**config.mk**
```make
export PLATFORM = ihp-sg13g2
export DESIGN_NAME = uart_tx_scheduler
export DESIGN_NICKNAME = d
export VERILOG_FILES = /design/src/rtl/uart_tx_scheduler.sv
export SDC_FILE = /design/constraint.sdc
export NUM_CORES = 1
export LEC_CHECK = 0
export BUFFER_PORTS_ARGS = -buffer_cell sg13g2_buf_2
export CORE_MARGIN = 18
export CORE_UTILIZATION = 50
export CTS_CLUSTER_SIZE = 5
export DETAILED_ROUTE_END_ITERATION = 7
export PLACE_DENSITY = 0.8
export SLEW_MARGIN = 20
export SYNTH_ARGS = -nofsm -noshare
export SYNTH_HDL_FRONTEND = slang
export SYNTH_SLANG_ARGS = --single-unit
export TNS_END_PERCENT = 100
```
**constraint.sdc**
```tcl
create_clock -name clk_i -period 1.55 [get_ports clk_i]
set_input_delay 0 -clock clk_i [delete_from_list [all_inputs] [get_ports clk_i]]
set_output_delay 0 -clock clk_i [all_outputs]
set_load 0.005 [all_outputs]
```
**src/rtl/uart_tx_scheduler.sv**
```systemverilog
// rtl/uart_tx_scheduler.sv - round-robin scheduler sharing one UART transmitter between byte sources
module uart_tx_scheduler #(
    parameter int N_REQ       = 3,
    parameter int DATA_W      = 8,
    parameter int TIMEOUT_CYC = 100000
) (
    input  logic                      clk_i,
    input  logic                      rst_ni,
    input  logic [N_REQ-1:0]          req_i,
    input  logic [N_REQ*DATA_W-1:0]   data_i,
    input  logic [N_REQ-1:0]          lock_i,
    output logic [N_REQ-1:0]          ack_o,
    output logic [N_REQ-1:0]          grant_o,
    output logic [DATA_W-1:0]         uart_tx_data_o,
    output logic                      uart_tx_start_o,
    input  logic                      uart_tx_done_i,
    output logic                      busy_o,
    output logic                      timeout_o
);

    localparam int IW = (N_REQ > 1) ? $clog2(N_REQ) : 1;
    localparam int TW = (TIMEOUT_CYC > 0) ? $clog2(TIMEOUT_CYC + 1) : 1;
    localparam bit WDOG_EN = (TIMEOUT_CYC > 0);
    // Abort is taken in the WAIT_DONE cycle whose increment brings the timer to TIMEOUT_CYC.
    localparam logic [TW-1:0] TIMER_LAST = (TIMEOUT_CYC > 0) ? TW'(TIMEOUT_CYC - 1) : '0;

    localparam logic [2:0] S_IDLE    = 3'd0;
    localparam logic [2:0] S_START   = 3'd1;
    localparam logic [2:0] S_WAIT    = 3'd2;
    localparam logic [2:0] S_RELEASE = 3'd3;
    localparam logic [2:0] S_HOLD    = 3'd4;

    logic [2:0]        state;
    logic [IW-1:0]     ptr;
    logic [IW-1:0]     owner;
    logic [N_REQ-1:0]  grant_q;
    logic [DATA_W-1:0] data_q;
    logic [TW-1:0]     timer;

    logic              win_valid;
    logic [IW-1:0]     win_idx;
    logic [N_REQ-1:0]  win_onehot;
    logic [IW-1:0]     owner_next;
    logic [DATA_W-1:0] win_data;
    logic [DATA_W-1:0] owner_data;
    logic              wd_hit;

    // Round-robin pick: first requesting index scanning upward from the pointer, wrapping.
    always_comb begin
        int k;
        win_valid = 1'b0;
        win_idx   = '0;
        k         = 0;
        for (int i = 0; i < N_REQ; i++) begin
            k = int'(ptr) + i;
            if (k >= N_REQ) begin
                k = k - N_REQ;
            end
            if (!win_valid && req_i[k]) begin
                win_valid = 1'b1;
                win_idx   = IW'(k);
            end
        end
    end

    // One-hot form of the winner, used to load the grant register.
    always_comb begin
        win_onehot = '0;
        for (int i = 0; i < N_REQ; i++) begin
            win_onehot[i] = win_valid && (win_idx == IW'(i));
        end
    end

    assign owner_next = (owner == IW'(N_REQ - 1)) ? '0 : owner + IW'(1);
    assign win_data   = data_i[win_idx*DATA_W +: DATA_W];
    assign owner_data = data_i[owner*DATA_W +: DATA_W];
    assign wd_hit     = WDOG_EN && (timer == TIMER_LAST);

    // Transfer FSM: arbitrate, strobe start, wait for done or watchdog, then release or hold for a burst.
    always_ff @(posedge clk_i or negedge rst_ni) begin
        if (!rst_ni) begin
            state   <= S_IDLE;
            ptr     <= '0;
            owner   <= '0;
            grant_q <= '0;
            data_q  <= '0;
            timer   <= '0;
        end else begin
            case (state)
                S_IDLE: begin
                    if (win_valid) begin
                        owner   <= win_idx;
                        grant_q <= win_onehot;
                        data_q  <= win_data;
                        state   <= S_START;
                    end
                end
                S_START: begin
                    timer <= '0;
                    state <= S_WAIT;
                end
                S_WAIT: begin
                    if (timer != {TW{1'b1}}) begin
                        timer <= timer + TW'(1);
                    end
                    if (wd_hit) begin
                        grant_q <= '0;
                        ptr     <= owner_next;
                        state   <= S_IDLE;
                    end else if (uart_tx_done_i) begin
                        state <= S_RELEASE;
                    end
                end
                S_RELEASE: begin
                    if (lock_i[owner]) begin
                        state <= S_HOLD;
                    end else begin
                        grant_q <= '0;
                        ptr     <= owner_next;
                        state   <= S_IDLE;
                    end
                end
                S_HOLD: begin
                    if (!lock_i[owner]) begin
                        grant_q <= '0;
                        ptr     <= owner_next;
                        state   <= S_IDLE;
                    end else if (req_i[owner]) begin
                        data_q <= owner_data;
                        state  <= S_START;
                    end
                end
                default: begin
                    grant_q <= '0;
                    state   <= S_IDLE;
                end
            endcase
        end
    end

    assign grant_o         = grant_q;
    assign ack_o           = (state == S_RELEASE) ? grant_q : '0;
    assign uart_tx_data_o  = data_q;
    assign uart_tx_start_o = (state == S_START);
    assign busy_o          = (state != S_IDLE);
    assign timeout_o       = (state == S_WAIT) && wd_hit;

endmodule

```
==> summary.md <==
| Metric | Value |
|---|---|
| Status | `completed` |
| R2r endpoint | `timer[10]$_DFFE_PN0P_` |
| R2R Setup Slk | `around 200 ps` |
| Metal4 routed wirelength | `approximately 470 µm` |
| Final instance area | `between 4000 and 5000 µm²` |
| Metal3 wire length | `about 3700 µm` |
| Chip height | `128 µm` |
| Minimum clock period | `roughly 1400 ps` |
| CTS tree | `done` |
| Syn_nets | `slightly above 300` |
| Slew @ Worst Pin | `approximately 330 ps` |
| Crit-path cells | `and4_1, and4_1, and4_1, nor2_2, a221oi_1` |
| Fmax | `between 700 and 800 MHz` |
| PwrDens | `between 700 and 800 nW/µm²` |
| Core ar. | `8320 µm²` |
| Maxcap violations | `0` |
| Top Ports | `50` |
| Simple-gate share of the synthesized area | `0.224` |
| 1st-iter DRT viols | `172` |
| Area delta synth->final | `15.6%` |
| Clock-pin slew on the worst setup and hold paths | `approximately 40 ps` |
| Clock power frac | `0.130` |
| Setup bufs post-CTS | `0` |
| Sw frac | `0.296` |
| Slew HR | `0.870` |
| Largest family of logic cells by synthesized area | `simple AND/OR/NAND/NOR gates` |
| Worst Hold Depth | `4` |
| Clock root buffer master | `buf_4` |
| P_leak | `239 nW` |
| GRT Total Usage | `0.0731` |
| Starting Density | `0.512` |
| CTS Hold Bufs | `1` |
| Crit Path Category | `reg2reg` |
| Placer Congestion | `0.486` |
| Mux contribution to synthesized area | `0.162` |
| Max-fanout violation count | `0` |
| WL Metal2 | `approximately 4400 µm` |
| Critical path's slowest cell | `and4_1` |
| Vias in the first global route | `between 2k and 2.5k` |
| Clock buffer depth | `2` |
| DP HPWL | `~6600 µm` |
| Hold path endpoint | `grant_o[2]$_DFFE_PN0P_` |
| Critical Path Max Stage Delay | `a little under 300 ps` |
| Slew Viols, Final | `0` |
| Fin Setup TNS | `0 ps` |
| Most Frequent Cell on Critical Path | `and4_1` |
| Die W | `128 µm` |
| Register area share after synthesis | `0.402` |
| CTS Sinks | `35` |
| Wire per inst | `~25 µm` |
| Post-synthesis xor/xnor area fraction | `0.00341` |
| Hold_sp | `req_i[2]` |
| CTS H-tree depth | `3` |
| Period utilization | `0.871` |
| Initial antenna violation count | `0` |
| Clk_skew | `between 5 and 6 ps` |
| Post-route ant nets | `0` |
| RR Startpoint | `timer[6]$_DFFE_PN0P_` |
| DR pass1 iterations | `4` |
| Core Rows | `24` |
| RSZ-0062 raised after global routing | `false` |
| Crit path required time | `around 1600 ps` |
| #FFs+latches synth | `35` |
| Post-synthesis compound-gate area fraction | `0.143` |
| Drt drc | `0` |
| Share of layout cells above drive strength 1 | `0.186` |
| CTS Buf Count | `9` |
| Synth Cell Area | `approximately 4300 µm²` |
| DRT Wirelength | `between 8000 and 9000 µm` |
| CP Capture Type | `register` |
| Logic pwr share | `0.383` |
| Max VDD drop | `~7 mV` |
| Critical path fanouts, max | `7` |
| Global-route wire length before repair | `around 13000 µm` |
| Crit path launch type | `register` |
| Final net count | `between 300 and 400` |
| Final Setup Violations | `0` |
| Dpl cell area | `~4700 µm²` |
| Worst Reg-to-Reg Cells | `5` |
| Mean post-synth cell area | `around 16 µm²` |
| Crit path launch | `timer[6]$_DFFE_PN0P_` |
| Total gr overflow | `0` |
| DR vias | `2230` |
| Cts repair resizes | `0` |
| Hold Crit Class | `in2reg` |
| Warnings, synthesis | `1` |
| Worst Path Arrival | `~1400 ps` |
| Flop pwr share | `0.488` |
| Switch Pwr | `between 1 and 1.5 mW` |
| Clock Latency Late Sink | `230 ps` |
| Fin. Hold Viols | `0` |
| Die area | `~16000 µm²` |
| Gate Count Post-Synth | `approximately 270` |
| Largest net degree at the start of global routing | `9` |
| TAP cells | `0` |
| Via density | `about 6.5` |
| Antenna diodes | `0` |
| Yosys cell types | `31` |
| Int Power | `between 2 and 2.5 mW` |
| Port Buffer Count | `slightly below 50` |
[synth_stat cells]
cell	count	share of area
nor3_1	8	0.017
buf_8	1	0.0055
nand2_1	11	0.019
buf_2	2	0.0043
xor2_1	1	0.0034
nand4_1	13	0.033
a22oi_1	7	0.018
nor4_1	5	0.013
nand2b_1	4	0.0085
inv_1	25	0.032
a21oi_2	1	0.0034
buf_4	2	0.0068
mux2_1	38	0.16
nor2_2	2	0.0051
dfrbpq_1	35	0.40
or3_1	1	0.0030
nor2b_1	10	0.021
nand3_1	6	0.013
nand3b_1	2	0.0060
a221oi_1	4	0.014
or2_1	5	0.011
nor4_2	2	0.010
nor2b_2	1	0.0030
or4_1	2	0.0068
a21o_1	7	0.021
o21ai_1	17	0.036
and2_1	9	0.019
a21oi_1	24	0.051
nor2_1	11	0.019
and4_1	5	0.017
buf_1	10	0.017
[sequential cells by signal, summed over array words and instances, names as in the netlist]
name and count:
grant_o 3, uart_tx_data_o 8, timer 17, owner 2, ptr 2, state 3
[metrics by stage]
step / setup WS (ps) / power [mW] / hold slack (ps) / utilization / std cells
6_report: 200 / 3.49 / 65.9 / 0.592 / 345
4_1_cts: 205 / 3.49 / 11.5 / 0.591 / 344
3_3_place_gp: 250 / 3.02 / 204 / 0.570 / 329
3_5_place_dp: 214 / 3.03 / 211 / 0.570 / 329
2_1_floorplan: 375 / 2.64 / 97.0 / - / 271
5_1_grt: 94.2 / 3.68 / 62.9 / 0.592 / 345
[final cells by class]
| cell class | instances | area (µm²) |
|---|---|---|
| Clock buffer | 9 | 131 |
| Clock inverter | 5 | 27.2 |
| Fill cell | 443 | 3390 |
| Inverter | 25 | 136 |
| Multi-Input combinational cell | 196 | 2270 |
| Sequential cell | 35 | 1710 |
| Timing Repair Buffer | 75 | 651 |
[power groups by stage]
stage / Sequential (mW) / Combinational, mW / Clock, mW
after floorplan: 1.68 / 0.955 / 0
after global placement: 1.71 / 1.30 / 0
after detailed placement: 1.71 / 1.32 / 0
after CTS: 1.70 / 1.33 / 0.458
after global routing: 1.73 / 1.45 / 0.498
final: 1.70 / 1.33 / 0.452
[logic make-up after synthesis]
family	after synthesis
muxes	38
DFF	35
buffers and inverters	40
AOI/OAI and AO/OA	60
and+or+nand+nor	97
xor gates and xnor gates	1
[routing by layer]
metal	GRT usage	vias up	part of all wire
Metal1	-	1142	-
Metal2	0.189	995	0.51
Metal3	0.112	91	0.43
Metal4	0.00146	2	0.055
Metal5	0	-	0.00047
[cell usage in the layout (no fill, tap or decap), types with 4 or more instances in the layout]
cell and n:
nand2b_1 4, a221oi_1 4, nor2_1 11, dfrbpq_1 35, a21o_1 7, or2_1 5
nand3_1 6, buf_1 24, nand4_1 13, nor3_1 8, o21ai_1 17, nor4_1 5
and4_1 5, buf_4 9, and2_1 9, mux2_1 38, a21oi_1 24, inv_1 30
nor2b_1 10, nand2_1 11, a22oi_1 7, buf_2 49
[how the worst max path moves through the flow]
stage	to
2_1_floorplan	uart_tx_data_o[0]$_DFFE_PN0P_
3_3_place_gp	uart_tx_data_o[7]$_DFFE_PN0P_
3_5_place_dp	ptr[0]$_DFFE_PN0P_
4_1_cts	ptr[0]$_DFFE_PN0P_
5_1_grt	timer[7]$_DFFE_PN0P_
6_report	timer[10]$_DFFE_PN0P_
[worst max-delay path: cells and delay by family (launching register included)]
| family | cells | cell delay [ps] |
|---|---|---|
| AND/OR/NAND/NOR | 4 | 830 |
| AO/OA/AOI/OAI | 1 | 120 |
| flip-flops | 1 | 250 |
Note: power is estimated with default switching activity, not from simulation.
